**src/rtl/div_sched_pkg.sv**
```systemverilog
// Shared constants, FSM state encodings and helpers for the div_sched scheduler.
// Optional statistics counters are built only when DIV_SCHED_STATS_EN is defined.
package div_sched_pkg;

    localparam int DVD_W = 8;
    localparam int DVS_W = 4;
    localparam int X_W   = 9;
    localparam int QUO_W = 4;
    localparam int REM_W = 5;
    localparam int STEPS = 4;
    localparam int CNT_W = 16;

    typedef logic [2:0] state_t;

    localparam logic [2:0] S_IDLE  = 3'd0;
    localparam logic [2:0] S_LOAD  = 3'd1;
    localparam logic [2:0] S_CHECK = 3'd2;
    localparam logic [2:0] S_SHIFT = 3'd3;
    localparam logic [2:0] S_TEST  = 3'd4;
    localparam logic [2:0] S_DONE  = 3'd5;

    // Saturating increment used by the statistics counters.
    function automatic logic [CNT_W-1:0] sat_inc(input logic [CNT_W-1:0] v);
        return (&v) ? v : v + 1'b1;
    endfunction

endpackage

```
**src/rtl/div_sched_if.sv**
```systemverilog
// Client-side bundle of the shared-divider scheduler (requests, operands, results).
interface div_sched_if
    import div_sched_pkg::*;
#(
    parameter int NREQ = 4
);
    // req[i] is a level held (with stable operands) until the cycle done[i] pulses;
    // gnt is one-hot while a job runs; quo/rem/ovf are valid only while done != 0.
    logic [NREQ-1:0]       req;
    logic [NREQ*DVD_W-1:0] dividend_in;
    logic [NREQ*DVS_W-1:0] divisor_in;
    logic [NREQ-1:0]       gnt;
    logic [NREQ-1:0]       done;
    logic [QUO_W-1:0]      quo;
    logic [REM_W-1:0]      rem;
    logic                  ovf;
    logic                  busy;

    modport master (
        output req, dividend_in, divisor_in,
        input  gnt, done, quo, rem, ovf, busy
    );

    modport slave (
        input  req, dividend_in, divisor_in,
        output gnt, done, quo, rem, ovf, busy
    );
endinterface

```
**src/rtl/div_sched_rr_arb.sv**
```systemverilog
// Combinational round-robin picker: search starts one past ptr and wraps.
module rr_arb #(
    parameter int NREQ = 4
) (
    input  logic [NREQ-1:0]         req,
    input  logic [$clog2(NREQ)-1:0] ptr,
    output logic [NREQ-1:0]         win_oh,
    output logic [$clog2(NREQ)-1:0] win_idx,
    output logic                    any
);
    localparam int IW = $clog2(NREQ);

    int          cand;
    logic [IW-1:0] cidx;
    logic        found;

    always_comb begin
        win_oh  = '0;
        win_idx = '0;
        found   = 1'b0;
        cand    = 0;
        cidx    = '0;
        any     = |req;
        for (int i = 1; i <= NREQ; i++) begin
            cand = (int'(ptr) + i) % NREQ;
            cidx = cand[IW-1:0];
            if (!found && req[cidx]) begin
                found        = 1'b1;
                win_oh[cidx] = 1'b1;
                win_idx      = cidx;
            end
        end
    end
endmodule

```
**src/rtl/div_sched.sv**
```systemverilog
// Round-robin scheduler sequencing one shared shift-subtract divider datapath.
// Define DIV_SCHED_STATS_EN to add the jobs_cnt/ovf_cnt saturating counters.
module div_sched
    import div_sched_pkg::*;
#(
    parameter int NREQ = 4
) (
    input  logic             clk,
    input  logic             rst,
    div_sched_if.slave       bus,
    output logic [DVD_W-1:0] dp_dividend,
    output logic [DVS_W-1:0] dp_divisor,
    output logic             dp_ld,
    output logic             dp_sh,
    output logic             dp_su,
    input  logic             dp_c,
    input  logic [X_W-1:0]   dp_x,
`ifdef DIV_SCHED_STATS_EN
    output logic [CNT_W-1:0] jobs_cnt,
    output logic [CNT_W-1:0] ovf_cnt,
`endif
    output state_t           dbg_state
);
    localparam int IW = $clog2(NREQ);
    localparam logic [1:0] LAST_STEP = 2'(STEPS - 1);

    state_t          state;
    logic [IW-1:0]   owner;
    logic [IW-1:0]   ptr;
    logic [1:0]      step;
    logic            ovf_q;
    logic [NREQ-1:0] gnt_q;
    logic [NREQ-1:0] win_oh;
    logic [IW-1:0]   win_idx;
    logic            any;
    logic            is_done;

    rr_arb #(.NREQ(NREQ)) u_arb (
        .req     (bus.req),
        .ptr     (ptr),
        .win_oh  (win_oh),
        .win_idx (win_idx),
        .any     (any)
    );

    always_ff @(posedge clk or posedge rst) begin
        if (rst) begin
            state <= S_IDLE;
            owner <= '0;
            ptr   <= IW'(NREQ - 1);
            step  <= '0;
            ovf_q <= 1'b0;
            gnt_q <= '0;
        end else begin
            case (state)
                S_IDLE: if (any) begin
                    owner <= win_idx;
                    gnt_q <= win_oh;
                    ovf_q <= 1'b0;
                    state <= S_LOAD;
                end
                S_LOAD: state <= S_CHECK;
                // A quotient that cannot fit in QUO_W bits is detected before any shift.
                S_CHECK: if (dp_c) begin
                    ovf_q <= 1'b1;
                    state <= S_DONE;
                end else begin
                    step  <= '0;
                    state <= S_SHIFT;
                end
                S_SHIFT: state <= S_TEST;
                S_TEST: if (step == LAST_STEP) begin
                    state <= S_DONE;
                end else begin
                    step  <= step + 2'd1;
                    state <= S_SHIFT;
                end
                S_DONE: begin
                    ptr   <= owner;
                    gnt_q <= '0;
                    state <= S_IDLE;
                end
                default: state <= S_IDLE;
            endcase
        end
    end

    assign is_done   = (state == S_DONE);
    assign bus.busy  = (state != S_IDLE);
    assign bus.gnt   = gnt_q;
    assign bus.done  = is_done ? gnt_q : '0;
    assign bus.quo   = is_done ? dp_x[QUO_W-1:0] : '0;
    assign bus.rem   = is_done ? dp_x[X_W-1:QUO_W] : '0;
    assign bus.ovf   = is_done & ovf_q;
    assign dp_ld     = (state == S_LOAD);
    assign dp_sh     = (state == S_SHIFT);
    assign dp_su     = (state == S_TEST) & dp_c;
    assign dbg_state = state;

    // Owner operand mux; idle drives zeros so every output is 0 out of reset.
    always_comb begin
        dp_dividend = '0;
        dp_divisor  = '0;
        for (int i = 0; i < NREQ; i++) begin
            if (bus.busy && owner == IW'(i)) begin
                dp_dividend = bus.dividend_in[i*DVD_W +: DVD_W];
                dp_divisor  = bus.divisor_in[i*DVS_W +: DVS_W];
            end
        end
    end

`ifdef DIV_SCHED_STATS_EN
    always_ff @(posedge clk or posedge rst) begin
        if (rst) begin
            jobs_cnt <= '0;
            ovf_cnt  <= '0;
        end else if (is_done) begin
            jobs_cnt <= sat_inc(jobs_cnt);
            if (ovf_q) ovf_cnt <= sat_inc(ovf_cnt);
        end
    end
`endif

endmodule

```
**src/flat_wrapper.sv**
```systemverilog
// flat-port wrapper written by rule: the top's interface ports become plain ports
module div_sched_flat import div_sched_pkg::*;
#(
    parameter int NREQ = 4
)
  (clk, rst, dp_dividend, dp_divisor, dp_ld, dp_sh, dp_su, dp_c, dp_x, dbg_state, bus_req, bus_dividend_in, bus_divisor_in, bus_gnt, bus_done, bus_quo, bus_rem, bus_ovf, bus_busy);
  div_sched_if #(.NREQ(NREQ)) bus_i ();
  input  logic clk;
  input  logic rst;
  output logic [DVD_W-1:0] dp_dividend;
  output logic [DVS_W-1:0] dp_divisor;
  output logic dp_ld;
  output logic dp_sh;
  output logic dp_su;
  input  logic dp_c;
  input  logic [X_W-1:0] dp_x;
  output state_t dbg_state;
  input wire logic [$bits(bus_i.req)-1:0] bus_req;
  input wire logic [$bits(bus_i.dividend_in)-1:0] bus_dividend_in;
  input wire logic [$bits(bus_i.divisor_in)-1:0] bus_divisor_in;
  output wire logic [$bits(bus_i.gnt)-1:0] bus_gnt;
  output wire logic [$bits(bus_i.done)-1:0] bus_done;
  output wire logic [$bits(bus_i.quo)-1:0] bus_quo;
  output wire logic [$bits(bus_i.rem)-1:0] bus_rem;
  output wire logic [$bits(bus_i.ovf)-1:0] bus_ovf;
  output wire logic [$bits(bus_i.busy)-1:0] bus_busy;
  assign bus_i.req = bus_req;
  assign bus_i.dividend_in = bus_dividend_in;
  assign bus_i.divisor_in = bus_divisor_in;
  assign bus_gnt = bus_i.gnt;
  assign bus_done = bus_i.done;
  assign bus_quo = bus_i.quo;
  assign bus_rem = bus_i.rem;
  assign bus_ovf = bus_i.ovf;
  assign bus_busy = bus_i.busy;
  div_sched #(.NREQ(NREQ)) u_core (.clk(clk), .rst(rst), .bus(bus_i), .dp_dividend(dp_dividend), .dp_divisor(dp_divisor), .dp_ld(dp_ld), .dp_sh(dp_sh), .dp_su(dp_su), .dp_c(dp_c), .dp_x(dp_x), .dbg_state(dbg_state));
endmodule
```
**config.mk**
```make
export PLATFORM = asap7
export DESIGN_NAME = div_sched_flat
export DESIGN_NICKNAME = d
export VERILOG_FILES = /design/src/rtl/div_sched_pkg.sv /design/src/rtl/div_sched_if.sv /design/src/rtl/div_sched_rr_arb.sv /design/src/rtl/div_sched.sv /design/src/flat_wrapper.sv
export SDC_FILE = /design/constraint.sdc
export NUM_CORES = 1
export LEC_CHECK = 0
export ABC_AREA = 1
export BUFFER_PORTS_ARGS = -buffer_cell BUFx2_ASAP7_75t_R
export CAP_MARGIN = 25
export CORE_AREA = 1 1 8.3 8.5
export CORNER = WC
export CTS_CLUSTER_SIZE = 14
export DETAILED_ROUTE_END_ITERATION = 6
export DIE_AREA = 0 0 9.3 9.5
export PLACE_DENSITY = 0.93
export SLEW_MARGIN = 20
export SYNTH_ARGS = -nofsm -noshare
export SYNTH_HDL_FRONTEND = slang
export SYNTH_SLANG_ARGS = --single-unit
```
**constraint.sdc**
```tcl
# times in ps, capacitances in fF
create_clock -name clk -period 540 [get_ports clk]
set_clock_uncertainty 10 [all_clocks]
set_input_delay 108 -clock clk [delete_from_list [all_inputs] [get_ports clk]]
set_output_delay 108 -clock clk [all_outputs]
set_load 2 [all_outputs]
```
# Word-level counts from Yosys, hierarchy flattened
# Cells that the tools add are included.
dict set report op_classes {
  n_addsub 5
  n_mul 0
  n_div 0
  order_cmp 8
  eq_ne 13
  shifts 0
  mux 50
  bitwise_logic 5
  n_reduce_logical 25
}
# operator n
set ops {}
lappend ops {{2-to-1 mux 4 bit} 11}
lappend ops {{2-to-1 mux 8 bit} 4}
lappend ops {{one-hot mux 3 bit (5 select lines)} 1}
lappend ops {{2-to-1 mux 1 bit} 13}
lappend ops {{< comparator 2 x 3 -> 1 bit (second input constant)} 4}
lappend ops {{2-to-1 mux 2 bit} 6}
lappend ops {{bitwise OR 4 bit} 3}
lappend ops {{logical AND 1 bit} 11}
lappend ops {{2-to-1 mux 3 bit} 3}
lappend ops {{binary-select mux 1 bit (select 2 bit)} 4}
lappend ops {{demux 1 bit (select 2 bit)} 4}
lappend ops {{>= comparator 2 x 1 -> 1 bit (second input constant)} 4}
lappend ops {{one-hot mux 4 bit (2 select lines)} 1}
lappend ops {{adder 2 x 1 -> 2 bit (second input constant)} 3}
lappend ops {{== test 2 bit (second input constant)} 3}
lappend ops {{== test 3 x 2 -> 1 bit (second input constant)} 2}
lappend ops {{== test 3 bit (second input constant)} 2}
lappend ops {{!= test 2 bit (second input constant)} 3}
lappend ops {{AND reduction 3 bit} 2}
lappend ops {{nonzero test 2 bit} 3}
lappend ops {{2-to-1 mux 5 bit} 1}
lappend ops {{adder 2 bit (second input constant)} 2}
lappend ops {{one-hot mux 2 bit (2 select lines)} 1}
lappend ops {{AND reduction 2 bit} 2}
lappend ops {{other kinds (10)} 13}
dict set report word_totals {
  ff_bits 14
  latchBits 0
  mem_bits_rw 0
  rom_bits 0
  in_bits 64
  output_inout_bits 37
  wordCells 112
  mem_count 0
}

# Depth between registers and ports, before layout
# Gate-level depths: netlist (run 1).
dict set report depth {
  word_depth 15
  mapped_depth 10
  mapped_depth_nobuf 10
}

# Cells and area by module
# Synthesis (run 1) repeated with hierarchy kept, for this count alone.
dict set report hier_totals {
  hier_cells 278
  area_unflattened_um2 33.694
}
# module n_inst cells_each area_each_um2 seq_area_each_um2
set modules_own_cells {}
lappend modules_own_cells {div_sched 1 200 24.669 5.307}
lappend modules_own_cells {rr_arb 1 78 9.025 0.000}

# Worst setup path before layout (run 1)
# OpenSTA, ideal clock, no wires.
dict set report synth_path {
  kind {reg2out}
  startpoint {register u_core.state[1], in the netlist u_core.dbg_state[1]}
  endpoint {output port dp_dividend[3]}
  arrival_time_ps 407.3
  required_ps 422.0
  slack_ps 14.7
  stages_incl_launch_ff 10
  path_buffers 2
  cell_sequence {DFFASRHQNx1 -> INVx4 -> OR3x1 -> BUFx6f -> NAND2x2 -> NOR2x2 -> BUFx6f -> AND2x2 -> AO21x1 -> OR2x2}
}
dict set report synth_via {
  elab_chain_len 6
  word_cells_on_any_way 9
  classes_between {mux (4); reduce/logical (5)}
}
# element line_no
set synth_lines {}
lappend synth_lines {{start, declared} div_sched.sv:27} ;# state_t state;
lappend synth_lines {{start signal, assigned} div_sched.sv:48} ;# state <= S_IDLE;
lappend synth_lines {{start signal, assigned} div_sched.sv:60} ;# state <= S_LOAD;
lappend synth_lines {{start signal, assigned} div_sched.sv:62} ;# S_LOAD: state <= S_CHECK;
lappend synth_lines {{nonzero test 3 bit (*)} div_sched.sv:89} ;# assign bus.busy = (state != S_IDLE);
lappend synth_lines {{named net bus_busy} flat_wrapper.sv:26} ;# output wire logic [$bits(bus_i.busy)-1:0] bus_busy;
lappend synth_lines {{logical AND 1 bit} div_sched.sv:105} ;# if (bus.busy && owner == IW'(i)) begin
lappend synth_lines {{2-to-1 mux 8 bit (3 in a row)} div_sched.sv:105}
lappend synth_lines {{2-to-1 mux 8 bit (*)} div_sched.sv:105}
lappend synth_lines {{end, declared} flat_wrapper.sv:10} ;# output logic [DVD_W-1:0] dp_dividend;
# Mark *: on every way through the listed nets, which the timed path passes. The rest lies on a longest branch.

# Worst setup path after layout (run 1)
dict set report layout_path {
  startpoint {register u_core.state[1], in the netlist u_core.dbg_state[1]}
  endpoint {output port dp_dividend[0]}
}
dict set report layout_via {
  elab_chain_len 6
  word_cells_on_any_way 9
  classes_between {mux (4); reduce/logical (5)}
}
# element line_no
set layout_lines {}
lappend layout_lines {{nonzero test 3 bit (*)} div_sched.sv:89}
lappend layout_lines {{logical AND 1 bit} div_sched.sv:105}
lappend layout_lines {{2-to-1 mux 8 bit (3 in a row)} div_sched.sv:105}
lappend layout_lines {{2-to-1 mux 8 bit (*)} div_sched.sv:105}
# Mark *: on every way between the ends. The rest lies on a longest branch, timed or not.

==> impl_metrics.tcl, run 1 <==
set metrics [dict create \
    clock_latency_ps 61 \
    ioPinCount 101 \
    die_x_um 9.30 \
    maxSlewViolCount 0 \
    clockBufferDepth 2 \
    placed_cells 389 \
    core_um2 52.8 \
    ys_seq_elements 14 \
    crit_fanout 6 \
    grt_max_degree 22 \
    synth_top_flop_cell "DFFASRHQNx1" \
    layout.cells.non_filler 397 \
    tns_ps -606 \
    place_congestion 0.544 \
    clockPowerShare 0.050 \
    wl_per_cell_um 1.58 \
    path_class "reg2out" \
    p_leak_nw 416 \
    grt_pass1_vias 2350 \
    areaGrowthSynthToFinish_pct 42.0 \
    vias 2396 \
    required_ps 422 \
    cts_tree "built" \
    ys_types 29 \
    ant_nets 0 \
    num_rows 27 \
    antenna_cells 0 \
    relSlewSlack 0.394 \
    power_frac_comb 0.815 \
    internal_power_mw 0.170 \
    cp.arrival_ps 475 \
    seqPwrFrac 0.136 \
    layout-drive-gt1-share 0.507 \
    synth_area_per_cell_um2 0.112 \
    htree_levels 1 \
    clkTransAtPathRegs_ps 39 \
    setup_viol_count_final 12 \
    peakVddDrop_mv 2.86 \
    pwr_density_cell_nw_per_um2 9530 \
    worst_pin_slew_ps 194 \
    via_per_inst 6.04 \
    post-dp-hpwl_um 518 \
    cts_buffers 3 \
    cts-root-buf "BUFx2" \
    layout.nets 408 \
    yosys-top-cells-area "DFFASRHQNx1 (21%), AND2x2 (10%), AND3x1 (8.8%)" \
    cp-end-kind "output port" \
    ys_async_sr_fraction 1.00 \
    start_kind "register" \
    die_y_um 9.50 \
    setup_ws_ps -52.9 \
    drc 0 \
    holdWs_ps 76.2 \
    ys_seq_area_frac 0.214 \
    grt_pass1_wl_um 986 \
    hold_class "in2async" \
    hold_viol_final 0 \
    violations "setup timing" \
    dr.pass1.iters 3 \
    overflow 0 \
    rsz0062_at_grt "true" \
    routed_wirelength_um 627 \
    fin_crit_ps 593 \
    maxCapViolations 0 \
    port-buffer-count 100 \
    place_worst_setup_slack_ps 16.9 \
    timing.final.crit_share 1.10 \
    status "finished with violations" \
    grt_usage 0.0849 \
    yosysWarnings 1 \
    synth_top_area_frac 0.214 \
    p_sw_frac 0.492 \
    fmax_mhz 1690 \
    netlist_instances 222 \
    start_util 0.469 \
    die-area_um2 88.4 \
    switchingPower_mw 0.165 \
    drt_first_iter_violations 30 \
    clock_sinks 14 \
    yosys.area.top_type "DFFASRHQNx1" \
    synth_area_um2 24.8 \
]
flip-flops by register name, summed over array words and instances, names as in the netlist:
signal	count
u_core.step	2
u_core.ovf_q	1
u_core.owner	2
u_core.ptr	2
u_core.dbg_state	3
u_core.bus.gnt	4
stage by stage:
| stage | util | power (mW) | area (um^2) |
|---|---|---|---|
| floorplan | - | 0.252 | 25.3 |
| global placement | 0.641 | 0.295 | 33.8 |
| detailed placement | 0.641 | 0.298 | 33.8 |
| CTS | 0.664 | 0.333 | 35.0 |
| global route | 0.666 | 0.348 | 35.2 |
| finish | 0.666 | 0.335 | 35.2 |
critical path: stages (launching register included):
cell and delay, ps:
DFFASRHQNx1 112, INVx4 17, OR3x2 70, NAND2x2 42, NOR2x2 35, AND2x2 41
AO21x1 33, OR2x2 37, BUFx6f 26
cells in the final DEF, fill, tap and decap left out:
cell type    count
AO21x1          21
NAND2x1         16
NOR2x1          19
INVx4            2
INVx2            1
TIEHIx1         14
AOI21x1          5
DFFASRHQNx1     14
AND4x1           2
NAND2x2          6
BUFx6f           6
AOI211x1         1
NOR2x2           8
OR3x1            7
XOR2x2           1
OR4x1            1
OA21x2           4
AND2x2          29
NOR3x1           1
AOI22x1          1
NAND3x1          3
OR2x2            6
BUFx8            1
AND3x1          25
BUFx2          108
OAI22x1          2
OAI21x1          9
OR3x2            1
BUFx3            1
AO22x1           6
INVx1           22
final cells by class:
class	count	area, um^2
Fill cell	284	17.6
Multi-Input combinational cell	174	17.5
Timing Repair Buffer	112	8.62
Sequential cell	14	5.31
Tap cell	54	1.57
Inverter	25	1.20
Tie cell	14	0.612
Clock buffer	4	0.394
cells in the mapped netlist, types with 4 or more instances:
master / n
DFFASRHQNx1: 14
NAND2x1: 16
INVx1: 22
AOI21x1: 5
NOR2x1: 20
OR3x1: 8
OA21x2: 4
BUFx6f: 5
NAND2x2: 6
NOR2x2: 5
OAI21x1: 9
AO21x1: 21
OR2x2: 6
AND2x2: 29
AND3x1: 25
AO22x1: 6
power groups by stage:
stage          registers [mW]  clock network, mW  logic (mW)
6_report               0.0454             0.0166       0.273
5_1_grt                0.0460             0.0176       0.285
4_1_cts                0.0453             0.0168       0.271
3_5_place_dp           0.0459                  0       0.252
3_3_place_gp           0.0457                  0       0.249
2_1_floorplan          0.0472                  0       0.205
final timing paths:
path,start,to,slack (ps),cells after the start
max in group asynchronous,rst,u_core.ptr[1]$_DFFE_PP1P_,350,2
worst min-delay path,rst,u_core.step[1]$_DFFE_PP0P_,76,2
worst max register to register,u_core.ptr[1]$_DFFE_PP1P_,u_core.bus.gnt[3]$_DFFE_PP0P_,51,9
worst min register to register,u_core.ovf_q$_DFFE_PP0P_,u_core.ovf_q$_DFFE_PP0P_,96,2
worst max-delay path,u_core.dbg_state[1]$_DFFE_PP0P_,dp_dividend[0],-53,8
min in group clk,u_core.ovf_q$_DFFE_PP0P_,u_core.ovf_q$_DFFE_PP0P_,96,2
layer usage:
layer,GRT usage,up-vias,wire length (um)
M2,0.167,1178,199
M5,0.0549,0,70
M3,0.173,175,295
M4,0.0207,82,63
M1,-,961,-
M7,0,-,0
M6,0,0,0
timing repair:
| item | 4_1_cts | 5_1_grt |
|---|---|---|
| hold buffers | 0 | 0 |
| endpoints found under the setup margin | 12 | 26 |
| pin swaps | 14 | 8 |
| gates resized for setup | 15 | 1 |
| setup buffers | 1 | 1 |
| cloned | 2 | 0 |
kinds of logic after synthesis:
family,count (synthesis),share of synthesized area
AOI/OAI and AO/OA,49,0.213
buffers and inverters,35,0.0936
DFF,14,0.214
other,1,0.00177
and+or+nand+nor,122,0.471
xor gates and xnor gates,1,0.00648
Power figures use the tool's default switching activity.
==> inputs of run 2 (changes only) <==
- PLACE_DENSITY: 0.93 -> 0.79
==> impl_metrics.tcl, run 2 (synthesized netlist as in run 1, its figures left out) <==
set metrics [dict create \
    largest_register_ff_count 4 \
    cts-root-buf "BUFx2" \
    clkTransAtPathRegs_ps 37 \
    rsz0062_at_grt "true" \
    fmax_mhz 1690 \
    setup_viol_count_final 12 \
    cp-end-kind "output port" \
    place_congestion 0.531 \
    routed_wirelength_um 644 \
    drc 0 \
    maxSlewViolCount 0 \
    switchingPower_mw 0.164 \
    hold_class "in2async" \
    die_x_um 9.30 \
    grt_usage 0.0893 \
    grtUsagem3 0.173 \
    clock_sinks 14 \
    layout_common_cells "BUFx2 (109), AND2x2 (29), AND3x1 (25)" \
    timing.final.crit_share 1.09 \
    layout-drive-gt1-share 0.504 \
    cp_top_family "simple AND/OR/NAND/NOR gates" \
    start_kind "register" \
    layout.nets 409 \
    peakVddDrop_mv 2.36 \
    cts_buffers 3 \
    crit_fanout 6 \
    power_frac_comb 0.827 \
    utilization 0.663 \
    gr-usage-m4 0.0276 \
    grt.busiest_layer "M2" \
    crit_buf_inv 2 \
    pwr_density_cell_nw_per_um2 9410 \
    clockPowerShare 0.035 \
    path_class "reg2out" \
    die_y_um 9.50 \
    vias 2379 \
    cts_tree "built" \
    setup_ws_ps -50.2 \
    grt_max_degree 22 \
    slowest_delay_ps 108 \
    fin_crit_ps 590 \
    power_mw 0.329 \
    drt_first_iter_violations 42 \
    start_util 0.469 \
    relSlewSlack 0.389 \
    maxCapViolations 0 \
    grt_pass1_wl_mm 1.03 \
    areaGrowthSynthToFinish_pct 41.3 \
    hold_viol_final 0 \
    dr.pass1.iters 3 \
    overflow 0 \
    htree_levels 1 \
    grt_pass1_vias 2279 \
    crit_path_top_delay_cell "DFFASRHQNx1" \
    core_um2 52.8 \
    violations "setup timing" \
    via_per_inst 5.99 \
    worst_pin_slew_ps 196 \
    status "finished with violations" \
    antenna_cells 0 \
    crit_chain "INVx4 > OR3x2 > NAND2x2 > NOR2x2 > AND2x2 > AO21x1 > OR2x2 > BUFx6f" \
    p_sw_frac 0.497 \
    p_leak_nw 413 \
    layout_commonest_cell "BUFx2" \
    seqPwrFrac 0.138 \
    post-dp-hpwl_um 534 \
    use_m2 0.207 \
    die-area_um2 88.4 \
    ant_nets 0 \
    cts_hold_buf 0 \
    cp.arrival_ps 472 \
    ioPinCount 101 \
    clockBufferDepth 2 \
    clock_latency_ps 61 \
    num_rows 27 \
    wl_per_cell_um 1.62 \
    internal_power_mw 0.165 \
    port-buffer-count 100 \
    required_ps 422 \
]
## run 2: cell types whose count changed in the layout (fill, tap and decap cells not counted)
cell    before  now
BUFx2      108  109
NOR2x1      19   20
BUFx8        1    0
NOR2x2       8    7
## run 2: layer usage
metal,share of wire,wire [um]
M2,0.39,251
M7,0,0
M6,0,0
M5,0.042,27
M4,0.12,76
M3,0.45,289
## run 2: what timing repair did
| item | in CTS | in global routing |
|---|---|---|
| endpoints found under the setup margin | 12 | 12 |
| setup buffers | 2 | 1 |
| pin swaps | 9 | 4 |
| resized for setup | 13 | 2 |
| gates cloned | 2 | 0 |
## run 2: worst register-to-register path, stage by stage (launching register included)
cell,delay [ps]
DFFASRHQNx1,149
NAND2x2,50
NOR2x1,35
NOR2x1,31
NAND2x2,30
NOR2x2,50
NAND2x1,39
AO21x1,44
OAI22x1,22
## run 2: power groups by stage
stage	sequential, mW	clock, mW	combinational [mW]
2_1_floorplan	0.0472	0	0.205
3_3_place_gp	0.0458	0	0.251
5_1_grt	0.0462	0.0123	0.285
3_5_place_dp	0.0463	0	0.253
6_report	0.0455	0.0116	0.272
4_1_cts	0.0456	0.0118	0.271
## run 2: worst paths after layout
| path | startpoint | end | slack [ps] | cells past startpoint |
|---|---|---|---|---|
| worst max-delay path | u_core.dbg_state[0]$_DFFE_PP0P_ | dp_dividend[6] | -50 | 8 |
| worst min-delay path | rst | u_core.step[0]$_DFFE_PP0P_ | 79 | 2 |
| worst max register to register | u_core.ptr[1]$_DFFE_PP1P_ | u_core.owner[0]$_DFFE_PP0P_ | 52 | 8 |
| worst min register to register | u_core.ovf_q$_DFFE_PP0P_ | u_core.ovf_q$_DFFE_PP0P_ | 92 | 2 |
| max in group asynchronous | rst | u_core.ptr[1]$_DFFE_PP1P_ | 351 | 2 |
| min in group clk | u_core.ovf_q$_DFFE_PP0P_ | u_core.ovf_q$_DFFE_PP0P_ | 92 | 2 |
## run 2: area by class of cell
cell class	count	area, um^2
clock buffer	3	0.219
tie	14	0.612
sequential	14	5.31
fill	292	17.8
tap	54	1.57
timing repair buffer	113	8.69
inverter	25	1.20
multi-input combinational	174	17.4
## run 2: metrics by stage
stage	hold WS [ps]	cell area, um^2	setup WS, ps	cells	TNS (ps)
floorplan	87.8	25.3	14.7	235	0
global placement	90.5	33.8	20.3	389	0
detailed placement	92.8	33.8	15.6	389	0
CTS	80.0	34.8	-55.4	396	-649
global route	84.1	35.0	-64.7	397	-755
finish	79.0	35.0	-50.2	397	-586
==> inputs of run 3 (changes only) <==
- ABC_CLOCK_PERIOD_IN_PS: not set -> 706
- CORE_AREA: 1 1 8.3 8.5 -> 1 1 8.1 8.3
- DIE_AREA: 0 0 9.3 9.5 -> 0 0 9.1 9.3
- PLACE_DENSITY: 0.79 -> 0.83
- clock period: 540 -> 706 ps (I/O delays scaled with it)
==> impl_metrics.tcl, run 3 (synthesized netlist as in run 1, its figures left out) <==
set metrics [dict create \
    status "finished clean" \
    relSlewSlack 0.380 \
    die_x_um 9.10 \
    cts_buffers 3 \
    peakVddDrop_mv 1.78 \
    vias 2316 \
    place_congestion 0.530 \
    wl_per_cell_um 1.59 \
    hold_viol_final 0 \
    largest_register_ff_count 4 \
    clock_sinks 14 \
    clkTransAtPathRegs_ps 37 \
    reg2reg_depth 8 \
    dr.pass1.iters 3 \
    cts_tree "built" \
    post-dp-hpwl_um 525 \
    clockBufferDepth 2 \
    grt_usage 0.0908 \
    core_um2 49.7 \
    holdWs_ps 89.2 \
    timing.final.crit_share 0.968 \
    die_y_um 9.30 \
    cts_post_setup_buffers_inserted 0 \
    ioPinCount 101 \
    path_class "reg2out" \
    htree_levels 1 \
    worst_pin_slew_ps 199 \
    fillers 331 \
    start_kind "register" \
    cp-end-kind "output port" \
    layout_commonest_cell "BUFx2" \
    maxCapViolations 0 \
    holdPathEnd "u_core.ovf_q$_DFFE_PP0P_" \
    slowest_delay_ps 122 \
    setup_ws_ps 22.4 \
    worst-path-stages 8 \
    pwr_density_cell_nw_per_um2 6920 \
    areaGrowthSynthToFinish_pct 34.8 \
    hold_class "reg2reg" \
    maxSlewViolCount 0 \
    drt_first_iter_violations 47 \
    cp.arrival_ps 532 \
    power_mw 0.231 \
    tns_ps 0 \
    crit_chain "INVx4 > OR3x1 > NAND2x2 > NOR2x2 > AND2x2 > AO21x1 > OR2x2 > BUFx2" \
    required_ps 555 \
    rsz0062_at_grt "false" \
    crit_buf_inv 2 \
    hp-start "u_core.ovf_q$_DFFE_PP0P_" \
    crit_fanout 12 \
    layout_common_cells "BUFx2 (105), AND2x2 (29), AND3x1 (25)" \
    fmax_mhz 1460 \
    antenna_cells 0 \
    grt_pass1_wl_um 985 \
    regToRegSetupSlack_ps 205 \
    layout.nets 396 \
    grt_pass1_vias 2321 \
    die-area_um2 84.6 \
    layout-drive-gt1-share 0.482 \
    via_per_inst 6.06 \
    overflow 0 \
    post_cts_resized 0 \
    cp_top_family "simple AND/OR/NAND/NOR gates" \
    rr_endpoint "u_core.owner[0]$_DFFE_PP0P_" \
    p_leak_nw 383 \
    start_util 0.499 \
    ant_nets 0 \
    fin_crit_ps 684 \
    clock_latency_ps 62 \
    cts_hold_buf 0 \
    place_worst_setup_slack_ps 97.0 \
    crit_path_top_delay_cell "DFFASRHQNx1" \
    cts-root-buf "BUFx2" \
    drc 0 \
    grt_max_degree 22 \
    num_rows 26 \
    r2r-start "u_core.ptr[1]$_DFFE_PP1P_" \
    setup_viol_count_final 0 \
    hold_depth 2 \
    port-buffer-count 100 \
    routed_wirelength_um 606 \
]
==> run 3: worst max path at each step <==
stage                                         start              to
CTS                 u_core.dbg_state[1]$_DFFE_PP0P_  dp_dividend[6]
global placement    u_core.dbg_state[1]$_DFFE_PP0P_   dp_divisor[3]
global route        u_core.dbg_state[0]$_DFFE_PP0P_   dp_divisor[2]
floorplan           u_core.dbg_state[1]$_DFFE_PP0P_  dp_dividend[3]
detailed placement  u_core.dbg_state[1]$_DFFE_PP0P_  dp_dividend[6]
finish              u_core.dbg_state[1]$_DFFE_PP0P_   dp_divisor[3]
==> run 3: power breakdown <==
| group | switching [mW] | internal, mW |
|---|---|---|
| registers | 0.00908 | 0.0284 |
| clock network | 0.00548 | 0.00342 |
| logic | 0.104 | 0.0797 |
| total | 0.119 | 0.112 |
==> run 3: worst reg2reg max path, stage by stage, from the launching register on <==
cell         delay [ps]
DFFASRHQNx1         157
NAND2x2              55
NOR2x1               35
NOR2x1               31
NAND2x2              29
NOR2x2               49
NAND2x1              40
AO21x1               43
OAI22x1              22
==> run 3: area by class of cell <==
class                           instances  area, um^2  area share
Tap cell                               52        1.52      0.0454
Inverter                               25        1.20      0.0358
Multi-Input combinational cell        172        17.1       0.512
Timing Repair Buffer                  102        7.44       0.223
Clock buffer                            3       0.219     0.00655
Sequential cell                        14        5.31       0.159
Tie cell                               14       0.612      0.0183
==> run 3: per-layer routing <==
metal	GRT usage	wire, um	share of wire	vias up
M1	-	-	-	934
M2	0.182	193	0.32	1122
M3	0.169	269	0.44	151
M4	0.0181	53	0.087	109
M5	0.0771	90	0.15	0
M6	0	0	0	0
M7	0	0	0	-
==> run 3: stage by stage <==
step | instances | utilization | instance area, um^2
final | 382 | 0.672 | 33.4
after global routing | 382 | 0.672 | 33.4
after CTS | 382 | 0.672 | 33.4
after detailed placement | 379 | 0.668 | 33.2
after global placement | 379 | 0.668 | 33.2
after floorplan | 235 | - | 25.3
